File: src/rtl/melody_sequencer.sv
// melody_sequencer: walks a synchronous note ROM and plays each note as a
// square wave on `tone` for beats x BEAT_CYCLES cycles, then inserts a
// GAP_CYCLES-long silent gap. A beats field of 0 ends the song.
// Optional feature macro: MELODY_LOOP_EN. When defined, the end-of-song word
// restarts playback from address 0 instead of returning to idle.
module melody_sequencer #(
   parameter int ADDR_W      = 8,
   parameter int BEAT_CYCLES = 6250000,
   parameter int GAP_CYCLES  = 250000
) (
   input  logic              clk,
   input  logic              rst,
   input  logic              start,
   input  logic              stop,
   output logic [ADDR_W-1:0] rom_addr,
   input  logic [23:0]       rom_data,
   output logic              tone,
   output logic              busy,
   output logic              done,
   output logic [ADDR_W-1:0] note_idx
);

   // Counter widths; a one-cycle beat or gap still needs a 1-bit register.
   localparam int BW = (BEAT_CYCLES > 1) ? $clog2(BEAT_CYCLES) : 1;
   localparam int GW = (GAP_CYCLES > 1) ? $clog2(GAP_CYCLES) : 1;
   localparam logic [BW-1:0] BEAT_LAST = BW'(BEAT_CYCLES - 1);
   localparam logic [GW-1:0] GAP_LAST  = GW'(GAP_CYCLES - 1);

   typedef enum logic [2:0] {
      S_IDLE,
      S_FETCH,
      S_LATCH,
      S_PLAY,
      S_GAP,
      S_DONE
   } state_t;

   state_t          state;
   state_t          state_next;
   logic [19:0]     half_period;
   logic [19:0]     div_cnt;
   logic [BW-1:0]   beat_cnt;
   logic [GW-1:0]   gap_cnt;
   logic [3:0]      beats_left;

   logic            beat_wrap;
   logic            last_beat;
   logic            gap_end;
   logic            div_term;
   logic            song_end;

   assign beat_wrap = (beat_cnt == BEAT_LAST);
   assign last_beat = beat_wrap && (beats_left == 4'd1);
   assign gap_end   = (gap_cnt == GAP_LAST);
   // A zero half-period is a rest: the divider never reaches a terminal count.
   assign div_term  = (half_period != 20'd0) && (div_cnt == half_period - 20'd1);
   assign song_end  = (rom_data[23:20] == 4'd0);
   assign note_idx  = rom_addr;

   // State register.
   // NOTE: sequential state uses non-blocking (<=) so every flop samples
   // pre-edge values regardless of process evaluation order.
   always_ff @(posedge clk or posedge rst) begin
      if (rst) begin
         state <= S_IDLE;
      end else begin
         state <= state_next;
      end
   end

   // Next-state decode; stop overrides every other transition.
   // NOTE: state_next is defaulted first so no path leaves it unassigned,
   // which would otherwise infer a latch.
   always_comb begin
      state_next = state;
      case (state)
         S_IDLE:  if (start) state_next = S_FETCH;
         S_FETCH: state_next = S_LATCH;
         S_LATCH: state_next = song_end ? S_DONE : S_PLAY;
         S_PLAY:  if (last_beat) state_next = S_GAP;
         S_GAP:   if (gap_end) state_next = S_FETCH;
`ifdef MELODY_LOOP_EN
         S_DONE:  state_next = S_FETCH;
`else
         S_DONE:  state_next = S_IDLE;
`endif
         default: state_next = S_IDLE;
      endcase
      if (stop) state_next = S_IDLE;
   end

   // Datapath: address, note registers, counters and registered outputs.
   always_ff @(posedge clk or posedge rst) begin
      if (rst) begin
         rom_addr    <= '0;
         half_period <= '0;
         beats_left  <= '0;
         div_cnt     <= '0;
         beat_cnt    <= '0;
         gap_cnt     <= '0;
         tone        <= 1'b0;
         busy        <= 1'b0;
         done        <= 1'b0;
      end else begin
         // busy/done track the state being entered so they line up with it.
         busy <= (state_next != S_IDLE);
         done <= (state_next == S_DONE);
         if (stop) begin
            // Abort: silence and clear counters, but keep the address.
            tone       <= 1'b0;
            div_cnt    <= '0;
            beat_cnt   <= '0;
            gap_cnt    <= '0;
            beats_left <= '0;
         end else begin
            case (state)
               S_IDLE: begin
                  if (start) rom_addr <= '0;
               end
               S_LATCH: begin
                  beats_left  <= rom_data[23:20];
                  half_period <= rom_data[19:0];
                  div_cnt     <= '0;
                  beat_cnt    <= '0;
                  gap_cnt     <= '0;
                  tone        <= 1'b0;
               end
               S_PLAY: begin
                  if (div_term) begin
                     div_cnt <= '0;
                     tone    <= ~tone;
                  end else if (half_period != 20'd0) begin
                     div_cnt <= div_cnt + 20'd1;
                  end
                  if (beat_wrap) begin
                     beat_cnt   <= '0;
                     beats_left <= beats_left - 4'd1;
                  end else begin
                     beat_cnt <= beat_cnt + BW'(1);
                  end
                  // Leaving for the gap always silences the output.
                  if (last_beat) begin
                     tone    <= 1'b0;
                     gap_cnt <= '0;
                  end
               end
               S_GAP: begin
                  tone <= 1'b0;
                  if (gap_end) begin
                     gap_cnt  <= '0;
                     rom_addr <= rom_addr + ADDR_W'(1);
                  end else begin
                     gap_cnt <= gap_cnt + GW'(1);
                  end
               end
               S_DONE: begin
`ifdef MELODY_LOOP_EN
                  rom_addr <= '0;
`endif
               end
               default: ;
            endcase
         end
      end
   end

endmodule
File: config.mk
export PLATFORM = asap7
export DESIGN_NAME = melody_sequencer
export DESIGN_NICKNAME = d
export VERILOG_FILES = /design/src/rtl/melody_sequencer.sv
export SDC_FILE = /design/constraint.sdc
export NUM_CORES = 1
export LEC_CHECK = 0
export BUFFER_PORTS_ARGS = -buffer_cell BUFx4_ASAP7_75t_R
export CELL_PAD_IN_SITES_DETAIL_PLACEMENT = 1
export CELL_PAD_IN_SITES_GLOBAL_PLACEMENT = 1
export CORE_MARGIN = 1.5
export CORE_UTILIZATION = 50
export CORNER = TC
export DETAILED_ROUTE_END_ITERATION = 10
export PLACE_DENSITY_LB_ADDON = 0.1
export SLEW_MARGIN = 30
export SYNTH_ARGS = -nofsm -noshare
export SYNTH_HDL_FRONTEND = slang
export SYNTH_SLANG_ARGS = --single-unit
File: constraint.sdc
# times in ps, capacitances in fF
create_clock -name clk -period 470 [get_ports clk]
set_input_delay 94 -clock clk [delete_from_list [all_inputs] [get_ports clk]]
set_output_delay 94 -clock clk [all_outputs]
set_load 0.5 [all_outputs]
After elaboration in Yosys (flattened, before gate mapping)
Index checks and enable logic that the tools add are counted.
{"block": "classes", "bitwise": 2, "n_lt_le_gt_ge": 0, "reduce_logical": 17, "addsub": 6, "shift": 0, "div_mod_pow": 0, "n_eq_ne": 15, "mux": 27, "n_mul": 0}
{"cell": "20-bit two-way mux", "count": 3}
{"cell": "18-bit two-way mux", "count": 3}
{"cell": "18-bit one-hot mux with 3 select lines", "count": 1}
{"cell": "23-bit two-way mux", "count": 2}
{"cell": "23-bit one-hot mux with 2 select lines", "count": 1}
{"cell": "20-bit one-hot mux with 2 select lines", "count": 1}
{"cell": "23-bit by 1-bit adder with 23-bit output, second input constant", "count": 1}
{"cell": "23-bit == test, second input constant", "count": 1}
{"cell": "20-bit by 1-bit adder with 20-bit output, second input constant", "count": 1}
{"cell": "20-bit == test", "count": 1}
{"cell": "20-bit nonzero test", "count": 1}
{"cell": "20-bit by 1-bit subtractor with 20-bit output, second input constant", "count": 1}
{"cell": "18-bit by 1-bit adder with 18-bit output, second input constant", "count": 1}
{"cell": "18-bit == test, second input constant", "count": 1}
{"cell": "8-bit two-way mux", "count": 2}
{"cell": "8-bit one-hot mux with 2 select lines", "count": 1}
{"cell": "3-bit two-way mux", "count": 5}
{"cell": "3-bit one-hot mux with 5 select lines", "count": 1}
{"cell": "2-bit AND reduction", "count": 5}
{"cell": "3-bit nonzero test", "count": 3}
{"cell": "8-bit by 1-bit adder with 8-bit output, second input constant", "count": 1}
{"cell": "4-bit two-way mux", "count": 2}
{"cell": "4-bit != test, second input constant", "count": 2}
{"cell": "4-bit one-hot mux with 2 select lines", "count": 1}
{"cell": "17 further kinds", "count": 25}
{"block": "word_totals", "regBits": 99, "ramBits": 0, "latchBits": 0, "out_inout_bits": 19, "wordCells": 77, "in_bits": 28, "memories": 0, "rom_bits": 0}

Depth between registers and ports, before layout
Gate-level depths: netlist of run 1.
{"block": "logic_depth", "ltp_word": 7, "mapped_depth": 11, "depth_no_buf": 7}

Least setup slack after synthesis of run 1
No wires, ideal clock.
{"block": "synth_path", "kind": "register -> register", "start": "register div_cnt[3]", "end": "register div_cnt[15]", "setup_ps": 19.9, "arrival_ps": 389.8, "stages_incl_launch_ff": 9, "required_time_ps": 450.1, "synth_period_minus_slack_ps": 409.7, "path_buffers": 1, "path_slack_ps": 60.3, "cell_sequence": "DFFASRHQNx1 > BUFx6f > OR4x1 > OR4x2 > OR5x1 > OR2x2 > OR5x1 > XOR2x2 > AND3x2"}
{"block": "synth_via", "elab_chain_len": 5, "word_cells_on_any_way": 9, "classes_between": "add/sub (1); eq/ne (2); mux (4); reduce/logical (2)"}
{"element": "start, declared", "line": "41", "text": "logic [19:0] div_cnt;"}
{"element": "start signal, assigned", "line": "133", "text": "div_cnt <= div_cnt + 20'd1;"}
{"element": "20-bit by 1-bit adder with 20-bit output / 20-bit == test (equally long branches)", "line": "133, 56"}
{"element": "20-bit two-way mux / 1-bit logical AND (equally long branches)", "line": "132, 56"}
{"element": "20-bit two-way mux", "line": "129", "text": "if (div_term) begin"}
{"element": "20-bit one-hot mux with 2 select lines", "line": "116", "text": "case (state)"}
{"element": "20-bit two-way mux", "line": "108", "text": "if (stop) begin"}
Parallel ways exist; a longest one is shown, timed or not. The select of a mux whose other input is x is not followed.
A chain may end at the register's enable or synchronous reset.

Worst setup path in the final report of run 1
{"block": "layout_path", "start": "register half_period[3]", "end": "register div_cnt[15]"}
{"block": "layout_via", "elab_chain_len": 6, "word_cells_on_any_way": 9, "classes_between": "add/sub (1); eq/ne (2); mux (3); reduce/logical (3)"}
{"element": "start, declared", "line": "40", "text": "logic [19:0] half_period;"}
{"element": "start signal, assigned", "line": "122", "text": "half_period <= rom_data[19:0];"}
{"element": "20-bit by 1-bit subtractor with 20-bit output", "line": "56", "text": "assign div_term = (half_period != 20'd0) && (div_cnt == half_period - 20'd1);"}
{"element": "20-bit == test", "line": "56"}
{"element": "1-bit logical AND", "line": "56"}
{"element": "20-bit two-way mux", "line": "129"}
{"element": "20-bit one-hot mux with 2 select lines", "line": "116"}
{"element": "20-bit two-way mux", "line": "108"}
Parallel ways exist; a longest one is shown, timed or not.

==> flow_results.xml, run 1 <==
<?xml version="1.0" encoding="UTF-8"?>
<metrics>
  <group name="synthesis">
    <metric name="seq_cells_post_synth" unit="">99</metric>
    <metric name="synthesis.instances" unit="">634</metric>
    <metric name="postSynth.topFlopCell" unit="">DFFASRHQNx1</metric>
    <metric name="synth_sequential_area_ratio" unit="%">41.1</metric>
    <metric name="average_size_of_a_mapped_cell" unit="um2">0.144</metric>
    <metric name="netlist_area" unit="um2">91.3</metric>
    <metric name="asyncSetResetFlopFracSynth" unit="%">100</metric>
    <metric name="synth_warnings" unit="">1</metric>
    <metric name="post_synth_num_cell_types" unit="">38</metric>
  </group>
  <group name="die">
    <metric name="rows" unit="">49</metric>
    <metric name="die_w" unit="um">16.5</metric>
    <metric name="die_h" unit="um">16.5</metric>
    <metric name="floorplan.die_area" unit="um2">273</metric>
    <metric name="initial_core_util" unit="%">51.3</metric>
    <metric name="number_of_top_level_pins" unit="">47</metric>
    <metric name="core_area" unit="um2">178</metric>
  </group>
  <group name="outcome">
    <metric name="status" unit="">finished clean</metric>
  </group>
  <group name="power_and_ir_drop">
    <metric name="power_density" unit="nW/um2">5170</metric>
    <metric name="power_leakage" unit="nW">75.8</metric>
    <metric name="vdd.ir_drop.worst" unit="mV">1.82</metric>
    <metric name="finalPower" unit="mW">0.535</metric>
  </group>
  <group name="timing">
    <metric name="worst_pin_slew" unit="ps">141</metric>
    <metric name="timing.final.setup_violations" unit="">0</metric>
    <metric name="fmax" unit="MHz">2260</metric>
    <metric name="fin_setup_tns" unit="ps">0</metric>
    <metric name="period_needed" unit="ps">442</metric>
    <metric name="finalClockSkew" unit="ps">5.86</metric>
    <metric name="fin_crit_sh" unit="%">94.0</metric>
    <metric name="grt_setup_unrepaired" unit="">no</metric>
    <metric name="hold_viol_final" unit="">0</metric>
    <metric name="slew_headroom" unit="%">56.1</metric>
    <metric name="fin_worst_hold_slack" unit="ps">27.9</metric>
    <metric name="slew_viol_final" unit="">0</metric>
  </group>
  <group name="clocking">
    <metric name="clk_latency" unit="ps">67</metric>
    <metric name="cts.reportedPaths.clkPinSlew" unit="ps">29</metric>
    <metric name="cts_tree" unit="">done</metric>
    <metric name="cts-root-to-sink-buffers" unit="">2</metric>
    <metric name="clockRootBuffer" unit="">BUFx4</metric>
    <metric name="cts_hold_buffers" unit="">0</metric>
    <metric name="cts_made_buffers" unit="">9</metric>
    <metric name="cts_max_level" unit="">3</metric>
    <metric name="cts.repair_timing.setup_buffer_count" unit="">0</metric>
    <metric name="clock_sink_count" unit="">99</metric>
  </group>
  <group name="global_routing">
    <metric name="grt_pass1_vias" unit="">6256</metric>
    <metric name="track_usage" unit="%">8.53</metric>
    <metric name="grt_first_pass_wirelength" unit="um">3040</metric>
    <metric name="maximum_number_of_pins_on_one_net_before_global_route_repair" unit="">63</metric>
    <metric name="grt.overflow.total" unit="">0</metric>
  </group>
  <group name="cells_and_area">
    <metric name="drive_gt1_share" unit="%">29.1</metric>
    <metric name="layout.area.seq" unit="um2">37.5</metric>
    <metric name="nNetsFinal" unit="">792</metric>
    <metric name="area_growth_syn_to_layout" unit="%">13.4</metric>
    <metric name="multi_input_comb_area" unit="um2">48.7</metric>
    <metric name="fill_cells" unit="">1272</metric>
    <metric name="layout.cells.most_common_list" unit="">99 x DFFASRHQNx1, 99 x TIEHIx1, 55 x BUFx4</metric>
    <metric name="antenna_cells" unit="">0</metric>
    <metric name="final_cell_count_no_fill" unit="">867</metric>
  </group>
  <group name="routing">
    <metric name="drt_pre_antenna_iters" unit="">4</metric>
    <metric name="drt-wirelength-per-cell" unit="um">2.18</metric>
    <metric name="post-route-drc-count" unit="">0</metric>
    <metric name="drt-vias-per-instance" unit="">7.47</metric>
    <metric name="totalWireLength" unit="um">1890</metric>
    <metric name="via_count" unit="">6475</metric>
    <metric name="antenna_violating_nets_post_route" unit="">0</metric>
    <metric name="drt_iter0_markers" unit="">151</metric>
  </group>
  <group name="worst_setup_path">
    <metric name="worst-r2r-setup-slack" unit="ps">28</metric>
    <metric name="rr_endpoint" unit="">div_cnt[15]$_DFFE_PP0P_</metric>
    <metric name="crit_arrival" unit="ps">493</metric>
    <metric name="timing.reg2reg.worst_path_depth" unit="">7</metric>
    <metric name="start_kind" unit="">flip-flop</metric>
    <metric name="timing.setup.critical_path_class" unit="">reg2reg</metric>
    <metric name="timing.critical_path.to_type" unit="">flip-flop</metric>
    <metric name="endpoint" unit="">div_cnt[15]$_DFFE_PP0P_</metric>
    <metric name="critical_path.startpoint" unit="">half_period[3]$_DFFE_PP0P_</metric>
    <metric name="required" unit="ps">521</metric>
    <metric name="worst_r2r_startpoint" unit="">half_period[3]$_DFFE_PP0P_</metric>
    <metric name="worst-path-max-fanout" unit="">17</metric>
  </group>
  <group name="run">
    <metric name="max-cap-violations" unit="">0</metric>
  </group>
  <group name="min_path">
    <metric name="hold_path_class" unit="">in2async</metric>
  </group>
  <group name="placement">
    <metric name="gp_congestion" unit="">0.575</metric>
    <metric name="port_buffers" unit="">46</metric>
    <metric name="post-place-cells" unit="">849</metric>
    <metric name="post-dp-hpwl" unit="um">1440</metric>
  </group>
</metrics>
[worst max-delay path, stage by stage, from the launching register on]
cell and delay, ps:
DFFASRHQNx1 86, AND4x1 71, AND3x1 62, AND5x2 52, OR2x2 45, OR5x1 47
XOR2x2 28, AND3x2 27
[layer usage]
| metal | wire length, um | vias to the layer above | track usage [%] |
|---|---|---|---|
| M7 | 0 | - | 0 |
| M6 | 0 | 0 | 0 |
| M5 | 55 | 0 | 2.08 |
| M4 | 131 | 55 | 1.49 |
| M3 | 1000 | 352 | 18.5 |
| M2 | 702 | 3673 | 19.2 |
| M1 | - | 2395 | - |
[logic make-up (layout without fill, tap and decap cells)]
kind of cell    Yosys count  after routing  share of synthesized area, %
compound gates          125            125                          15.3
simple gates            276            276                          29.1
flops                    99             99                          41.1
buf+inv                  82            119                          5.48
xor+xnor                 51             51                          8.98
other cells               1             99                        0.0479
[flip-flops by register name, summed over array words and instances, names as in the netlist]
name,count
beat_cnt,23
div_cnt,20
half_period,20
gap_cnt,18
note_idx,8
beats_left,4
state,3
busy,1
done,1
tone,1
[Yosys cell counts (all sizes together), types with 15 or more instances]
cell type / number / area (um2)
DFFASRHQN: 99 / 37.5
NAND2: 50 / 4.37
INV: 44 / 1.92
AND3: 43 / 3.89
BUF: 38 / 3.08
OA21: 31 / 3.16
OR3: 31 / 2.71
AO21: 30 / 2.62
OR4: 30 / 3.08
XNOR2: 29 / 4.67
AND2: 28 / 2.45
AND4: 24 / 2.46
OAI21: 24 / 2.80
XOR2: 22 / 3.53
OR2: 20 / 1.75
NOR2: 18 / 1.57
AOI21: 16 / 1.87
OR5: 15 / 1.75
[per-stage QoR]
stage | worst slack [ps] | utilization, % | area (um2)
global route | 18.5 | 58.2 | 104
floorplan | 60.3 | - | 95.6
global placement | 24.3 | 56.8 | 101
CTS | 8.35 | 57.8 | 103
finish | 28.1 | 58.2 | 104
detailed placement | 12.0 | 56.8 | 101
[layout make-up]
class,count,area share [%]
tie cells,99,4.18
well taps,98,2.76
flip-flops and latches,99,36.3
clock buffers,13,1.49
inverters,44,1.89
multi-input cells,452,47.1
clock inverters,3,0.225
repair buffers,59,6.14
[power breakdown]
group	switching [mW]	internal [mW]
sequential	0.0360	0.190
clock	0.0827	0.0626
combinational	0.0765	0.0866
total	0.195	0.340
[what timing repair did]
action,4_1_cts,5_1_grt
endpoints found under the hold margin,0,0
endpoints found under the setup margin,0,7
gates resized for setup,0,1
[how the worst min path moves through the flow]
stage / from / to / slack [ps] / cells past startpoint
final: rst / half_period[1]$_DFFE_PP0P_ / 28 / 2
after global routing: rst / half_period[1]$_DFFE_PP0P_ / 23 / 2
after CTS: stop / beats_left[0]$_DFFE_PP0P_ / 46 / 2
after detailed placement: beat_cnt[18]$_DFFE_PP0P_ / beat_cnt[18]$_DFFE_PP0P_ / 67 / 1
after global placement: beats_left[1]$_DFFE_PP0P_ / beats_left[1]$_DFFE_PP0P_ / 65 / 1
after floorplan: beats_left[1]$_DFFE_PP0P_ / beats_left[1]$_DFFE_PP0P_ / 62 / 1
Note: power is estimated with default switching activity, not from simulation.
==> inputs of run 2 (changes only) <==
==> constraint.sdc (replaced) <==
# times in ps, capacitances in fF
create_clock -name clk -period 470 [get_ports clk]
set_input_delay 47 -clock clk [delete_from_list [all_inputs] [get_ports clk]]
set_output_delay 47 -clock clk [all_outputs]
set_load 0.5 [all_outputs]
==> flow_results.xml, run 2 (same netlist as run 1, synthesis figures left out) <==
<?xml version="1.0" encoding="UTF-8"?>
<metrics>
  <group name="timing">
    <metric name="grt_setup_unrepaired" unit="">no</metric>
    <metric name="fin_setup_tns" unit="ps">0</metric>
    <metric name="fin_crit_sh" unit="%">92.4</metric>
    <metric name="slew_headroom" unit="%">44.6</metric>
    <metric name="fmax" unit="MHz">2300</metric>
    <metric name="slew_viol_final" unit="">0</metric>
    <metric name="timing.final.setup_violations" unit="">0</metric>
    <metric name="hold_viol_final" unit="">0</metric>
    <metric name="finalClockSkew" unit="ps">5.47</metric>
    <metric name="worst_pin_slew" unit="ps">177</metric>
    <metric name="period_needed" unit="ps">435</metric>
  </group>
  <group name="die">
    <metric name="initial_core_util" unit="%">51.3</metric>
    <metric name="rows" unit="">49</metric>
    <metric name="die_h" unit="um">16.5</metric>
    <metric name="die_w" unit="um">16.5</metric>
    <metric name="core_area" unit="um2">178</metric>
    <metric name="number_of_top_level_pins" unit="">47</metric>
    <metric name="floorplan.die_area" unit="um2">273</metric>
  </group>
  <group name="global_routing">
    <metric name="grt_first_pass_wirelength" unit="um">3020</metric>
    <metric name="grt_pass1_vias" unit="">6155</metric>
    <metric name="maximum_number_of_pins_on_one_net_before_global_route_repair" unit="">66</metric>
    <metric name="track_usage" unit="%">8.51</metric>
    <metric name="grt.overflow.total" unit="">0</metric>
  </group>
  <group name="cells_and_area">
    <metric name="design_area" unit="um2">104</metric>
    <metric name="drive_gt1_share" unit="%">29.5</metric>
    <metric name="layout.area.seq" unit="um2">37.5</metric>
    <metric name="area_growth_syn_to_layout" unit="%">13.8</metric>
    <metric name="number_of_flip_flops_under_the_largest_register_name" unit="">23</metric>
    <metric name="nNetsFinal" unit="">799</metric>
    <metric name="antenna_cells" unit="">0</metric>
    <metric name="layout.cells.most_common_list" unit="">99 x DFFASRHQNx1, 99 x TIEHIx1, 55 x BUFx4</metric>
    <metric name="multi_input_comb_area" unit="um2">48.7</metric>
    <metric name="top_registers" unit="">beat_cnt (23), div_cnt (20), half_period (20)</metric>
    <metric name="regMostFlops" unit="">beat_cnt</metric>
    <metric name="fill_cells" unit="">1244</metric>
  </group>
  <group name="run">
    <metric name="max-cap-violations" unit="">0</metric>
  </group>
  <group name="routing">
    <metric name="drt_iter0_markers" unit="">182</metric>
    <metric name="totalWireLength" unit="um">1870</metric>
    <metric name="drt-wirelength-per-cell" unit="um">2.15</metric>
    <metric name="drt_pre_antenna_iters" unit="">3</metric>
    <metric name="drt-vias-per-instance" unit="">7.37</metric>
    <metric name="via_count" unit="">6430</metric>
    <metric name="antenna_violating_nets_post_route" unit="">0</metric>
    <metric name="post-route-drc-count" unit="">0</metric>
  </group>
  <group name="worst_setup_path">
    <metric name="start_kind" unit="">flip-flop</metric>
    <metric name="timing.critical_path.to_type" unit="">flip-flop</metric>
    <metric name="worst-r2r-setup-slack" unit="ps">35</metric>
    <metric name="worst-path-max-fanout" unit="">17</metric>
    <metric name="critical_path.cell_chain" unit="">AND4x1 -&gt; AND3x1 -&gt; AND5x2 -&gt; OR2x2 -&gt; OR5x1 -&gt; XOR2x2 -&gt; AND3x2</metric>
    <metric name="timing.reg2reg.worst_path_depth" unit="">7</metric>
    <metric name="timing.setup.critical_path_class" unit="">reg2reg</metric>
    <metric name="worst_r2r_startpoint" unit="">half_period[0]$_DFFE_PP0P_</metric>
    <metric name="crit_arrival" unit="ps">484</metric>
    <metric name="rr_endpoint" unit="">div_cnt[15]$_DFFE_PP0P_</metric>
    <metric name="required" unit="ps">519</metric>
    <metric name="critical_path.max_stage_delay" unit="ps">86</metric>
    <metric name="cp_slowest_cell" unit="">DFFASRHQNx1</metric>
  </group>
  <group name="clocking">
    <metric name="cts-root-to-sink-buffers" unit="">2</metric>
    <metric name="cts.reportedPaths.clkPinSlew" unit="ps">29</metric>
    <metric name="cts.repair_timing.setup_buffer_count" unit="">0</metric>
    <metric name="clk_latency" unit="ps">68</metric>
    <metric name="cts_max_level" unit="">3</metric>
    <metric name="clockRootBuffer" unit="">BUFx4</metric>
    <metric name="cts_tree" unit="">done</metric>
    <metric name="clock_sink_count" unit="">99</metric>
    <metric name="cts_made_buffers" unit="">9</metric>
  </group>
  <group name="min_path">
    <metric name="hold_path_class" unit="">in2reg</metric>
    <metric name="timing.hold.worst_endpoint" unit="">half_period[15]$_DFFE_PP0P_</metric>
    <metric name="holdPathStages" unit="">2</metric>
    <metric name="worst_hold_startpoint" unit="">rom_data[15]</metric>
  </group>
  <group name="placement">
    <metric name="port_buffers" unit="">46</metric>
    <metric name="gp_congestion" unit="">0.574</metric>
    <metric name="dpl_cell_area" unit="um2">101</metric>
    <metric name="post-dp-hpwl" unit="um">1430</metric>
  </group>
  <group name="power_and_ir_drop">
    <metric name="power_density" unit="nW/um2">5080</metric>
    <metric name="power_leakage" unit="nW">76.4</metric>
    <metric name="vdd.ir_drop.worst" unit="mV">1.67</metric>
  </group>
  <group name="outcome">
    <metric name="status" unit="">finished clean</metric>
  </group>
</metrics>
-- run 2: cell count changes in the layout (fill, tap and decap cells not counted), sizes merged --
cell | before | now
INV | 47 | 45
BUF | 72 | 80
-- run 2: through the flow --
stage | util [%] | total power [mW] | setup slack [ps] | cells | hold slack (ps)
after global routing | 58.4 | 0.547 | 24.7 | 873 | 0.181
after floorplan | - | 0.369 | 60.3 | 732 | 57.7
after CTS | 57.9 | 0.529 | 37.7 | 868 | 2.78
after global placement | 57.0 | 0.388 | 51.8 | 852 | 64.2
after detailed placement | 57.0 | 0.392 | 44.9 | 852 | 65.9
final | 58.4 | 0.528 | 35.5 | 873 | 4.86
-- run 2: layout make-up --
type	instances	share of cell area [%]
clock buffer	14	1.46
clock inverter	1	0.0842
inverter	44	1.88
multi-input combinational	452	46.9
sequential	99	36.1
tap	98	2.75
tie	99	4.17
timing repair buffer	66	6.65
-- run 2: worst max path at each step --
stage	start	end	cells past startpoint
floorplan	div_cnt[3]$_DFFE_PP0P_	div_cnt[15]$_DFFE_PP0P_	8
global placement	div_cnt[4]$_DFFE_PP0P_	div_cnt[15]$_DFFE_PP0P_	7
detailed placement	half_period[0]$_DFFE_PP0P_	div_cnt[15]$_DFFE_PP0P_	7
CTS	half_period[0]$_DFFE_PP0P_	div_cnt[15]$_DFFE_PP0P_	7
global route	half_period[0]$_DFFE_PP0P_	div_cnt[15]$_DFFE_PP0P_	7
finish	half_period[0]$_DFFE_PP0P_	div_cnt[15]$_DFFE_PP0P_	7
-- run 2: what timing repair did --
item                                    CTS  global route
endpoints found under the setup margin    0             0
hold endpoints to repair                  1             4
hold buffers                              1             3
gates resized for setup                   0             0
-- run 2: worst max-delay path: cells and delay by family (launching register included) --
family / cells / cell delay (ps)
xor gates and xnor gates: 1 / 26
DFF: 1 / 86
and+or+nand+nor: 6 / 299
-- run 2: power breakdown --
part / switching (mW) / internal (mW)
Clock: 0.0803 / 0.0579
Combinational: 0.0767 / 0.0870
Sequential: 0.0358 / 0.191
-- run 2: metal layers --
metal / track usage [%] / share of wire (%) / wire, um / vias to the layer above
M1: - / - / - / 2408
M2: 19.2 / 38 / 715 / 3646
M3: 18.1 / 52 / 976 / 316
M4: 1.80 / 6.6 / 123 / 60
M5: 2.19 / 3.1 / 58 / 0
M6: 0 / 0 / 0 / 0
M7: 0 / 0 / 0 / -
==> inputs of run 3 (changes only) <==
==> constraint.sdc (replaced) <==
# times in ps, capacitances in fF
create_clock -name clk -period 470 [get_ports clk]
set_input_delay 23.5 -clock clk [delete_from_list [all_inputs] [get_ports clk]]
set_output_delay 23.5 -clock clk [all_outputs]
set_load 0.5 [all_outputs]
==> flow_results.xml, run 3 (same netlist as run 1, synthesis figures left out) <==
<?xml version="1.0" encoding="UTF-8"?>
<metrics>
  <group name="die">
    <metric name="die_w" unit="um">16.5</metric>
    <metric name="rows" unit="">49</metric>
    <metric name="core_area" unit="um2">178</metric>
    <metric name="number_of_top_level_pins" unit="">47</metric>
    <metric name="die_h" unit="um">16.5</metric>
    <metric name="initial_core_util" unit="%">51.3</metric>
    <metric name="floorplan.die_area" unit="um2">273</metric>
  </group>
  <group name="timing">
    <metric name="fin_worst_hold_slack" unit="ps">5.35</metric>
    <metric name="period_needed" unit="ps">450</metric>
    <metric name="fin_setup_tns" unit="ps">0</metric>
    <metric name="slew_viol_final" unit="">0</metric>
    <metric name="slew_headroom" unit="%">44.9</metric>
    <metric name="finalClockSkew" unit="ps">5.53</metric>
    <metric name="postLayoutSetupSlackWorst" unit="ps">20.3</metric>
    <metric name="grt_setup_unrepaired" unit="">no</metric>
    <metric name="hold_viol_final" unit="">0</metric>
    <metric name="fmax" unit="MHz">2220</metric>
    <metric name="timing.final.setup_violations" unit="">0</metric>
    <metric name="fin_crit_sh" unit="%">95.7</metric>
    <metric name="worst_pin_slew" unit="ps">176</metric>
  </group>
  <group name="min_path">
    <metric name="hold_path_class" unit="">in2reg</metric>
    <metric name="holdPathStages" unit="">3</metric>
    <metric name="worst_hold_startpoint" unit="">rom_data[23]</metric>
    <metric name="timing.hold.worst_endpoint" unit="">beats_left[3]$_DFFE_PP0P_</metric>
  </group>
  <group name="placement">
    <metric name="dpl_cell_area" unit="um2">101</metric>
    <metric name="post-place-cells" unit="">850</metric>
    <metric name="gp_congestion" unit="">0.554</metric>
    <metric name="post-dp-hpwl" unit="um">1410</metric>
    <metric name="port_buffers" unit="">46</metric>
    <metric name="preCtsSetupSlack" unit="ps">34.0</metric>
  </group>
  <group name="clocking">
    <metric name="cts-root-to-sink-buffers" unit="">2</metric>
    <metric name="cts_tree" unit="">done</metric>
    <metric name="cts.reportedPaths.clkPinSlew" unit="ps">31</metric>
    <metric name="cts.repair.resized" unit="">0</metric>
    <metric name="cts_made_buffers" unit="">9</metric>
    <metric name="cts.repair_timing.setup_buffer_count" unit="">0</metric>
    <metric name="cts_max_level" unit="">3</metric>
    <metric name="clk_latency" unit="ps">68</metric>
    <metric name="clockRootBuffer" unit="">BUFx4</metric>
    <metric name="cts_hold_buffers" unit="">44</metric>
    <metric name="clock_sink_count" unit="">99</metric>
  </group>
  <group name="power_and_ir_drop">
    <metric name="finalPower" unit="mW">0.544</metric>
    <metric name="p_clk_share" unit="%">26.7</metric>
    <metric name="power.switching_fraction" unit="%">37.4</metric>
    <metric name="power.combinational.fraction" unit="%">31.8</metric>
    <metric name="power_density" unit="nW/um2">5070</metric>
    <metric name="power_leakage" unit="nW">79.0</metric>
    <metric name="vdd.ir_drop.worst" unit="mV">2.06</metric>
    <metric name="net_switching" unit="mW">0.203</metric>
    <metric name="internal_cell_power" unit="mW">0.340</metric>
    <metric name="power_frac_seq" unit="%">41.5</metric>
  </group>
  <group name="worst_setup_path">
    <metric name="timing.setup.critical_path_class" unit="">reg2reg</metric>
    <metric name="crit_arrival" unit="ps">511</metric>
    <metric name="required" unit="ps">532</metric>
    <metric name="worst_r2r_startpoint" unit="">half_period[3]$_DFFE_PP0P_</metric>
    <metric name="rr_endpoint" unit="">div_cnt[17]$_DFFE_PP0P_</metric>
    <metric name="worst-path-max-fanout" unit="">15</metric>
    <metric name="start_kind" unit="">flip-flop</metric>
    <metric name="timing.reg2reg.worst_path_depth" unit="">7</metric>
    <metric name="worst-r2r-setup-slack" unit="ps">20</metric>
    <metric name="timing.critical_path.to_type" unit="">flip-flop</metric>
  </group>
  <group name="cells_and_area">
    <metric name="drive_gt1_share" unit="%">33.2</metric>
    <metric name="antenna_cells" unit="">0</metric>
    <metric name="number_of_flip_flops_under_the_largest_register_name" unit="">23</metric>
    <metric name="area_growth_syn_to_layout" unit="%">17.4</metric>
    <metric name="layout.cells.most_common_list" unit="">99 x DFFASRHQNx1, 99 x TIEHIx1, 55 x BUFx4</metric>
    <metric name="design_area" unit="um2">107</metric>
    <metric name="post-route-util" unit="%">60.3</metric>
    <metric name="final_cell_count_no_fill" unit="">915</metric>
    <metric name="top_registers" unit="">beat_cnt (23), div_cnt (20), half_period (20)</metric>
    <metric name="nNetsFinal" unit="">840</metric>
    <metric name="regMostFlops" unit="">beat_cnt</metric>
  </group>
  <group name="outcome">
    <metric name="status" unit="">finished clean</metric>
  </group>
  <group name="routing">
    <metric name="drt_iter0_markers" unit="">120</metric>
    <metric name="m4_length" unit="um">110</metric>
    <metric name="drt_pre_antenna_iters" unit="">4</metric>
    <metric name="antenna_violating_nets_post_route" unit="">0</metric>
    <metric name="routed-wl-m3" unit="um">1040</metric>
    <metric name="drt-vias-per-instance" unit="">7.26</metric>
    <metric name="routedLengthm2" unit="um">702</metric>
    <metric name="via_count" unit="">6639</metric>
    <metric name="totalWireLength" unit="um">1930</metric>
    <metric name="drt-wirelength-per-cell" unit="um">2.11</metric>
    <metric name="post-route-drc-count" unit="">0</metric>
  </group>
  <group name="global_routing">
    <metric name="maximum_number_of_pins_on_one_net_before_global_route_repair" unit="">66</metric>
    <metric name="grt.overflow.total" unit="">0</metric>
    <metric name="grt_first_pass_wirelength" unit="um">3110</metric>
    <metric name="track_usage" unit="%">8.70</metric>
    <metric name="grt_pass1_vias" unit="">6354</metric>
  </group>
  <group name="run">
    <metric name="max-cap-violations" unit="">0</metric>
  </group>
</metrics>
[run 3: final cells by class]
| class | count | area, um2 |
|---|---|---|
| clock inverters | 4 | 0.583 |
| clock buffers | 12 | 1.37 |
| flip-flops and latches | 99 | 37.5 |
| tie cells | 99 | 4.33 |
| well taps | 98 | 2.86 |
| fillers | 1277 | 70.7 |
| repair buffers | 107 | 9.87 |
| multi-input cells | 452 | 48.7 |
| inverters | 44 | 1.95 |
[run 3: worst max-delay path: stages (launching register included)]
cell	delay (ps)
DFFASRHQNx1	86
AND4x1	71
AND4x1	44
XNOR2x2	40
OR3x1	28
OR5x1	54
OR3x1	71
AND3x4	46
[run 3: how the worst max path moves through the flow]
stage | from | endpoint | slack, ps
floorplan | div_cnt[3]$_DFFE_PP0P_ | div_cnt[15]$_DFFE_PP0P_ | 60
detailed placement | half_period[3]$_DFFE_PP0P_ | div_cnt[17]$_DFFE_PP0P_ | 34
CTS | half_period[3]$_DFFE_PP0P_ | div_cnt[17]$_DFFE_PP0P_ | 25
global placement | half_period[3]$_DFFE_PP0P_ | div_cnt[17]$_DFFE_PP0P_ | 39
finish | half_period[3]$_DFFE_PP0P_ | div_cnt[17]$_DFFE_PP0P_ | 20
global route | half_period[3]$_DFFE_PP0P_ | div_cnt[17]$_DFFE_PP0P_ | 15
[run 3: metal layers]
| layer | vias up | part of all wire (%) | GRT usage, % |
|---|---|---|---|
| M5 | 3 | 3.6 | 2.49 |
| M1 | 2491 | - | - |
| M7 | - | 0 | 0 |
| M6 | 0 | 0.052 | 0 |
| M4 | 69 | 5.7 | 1.42 |
| M2 | 3780 | 36 | 19.1 |
| M3 | 296 | 54 | 19.1 |
[run 3: power groups by stage]
stage	logic, mW	clock network [mW]	registers, mW
2_1_floorplan	0.147	0	0.222
3_3_place_gp	0.159	0	0.230
3_5_place_dp	0.162	0	0.231
4_1_cts	0.169	0.147	0.225
5_1_grt	0.180	0.153	0.228
6_report	0.173	0.145	0.226
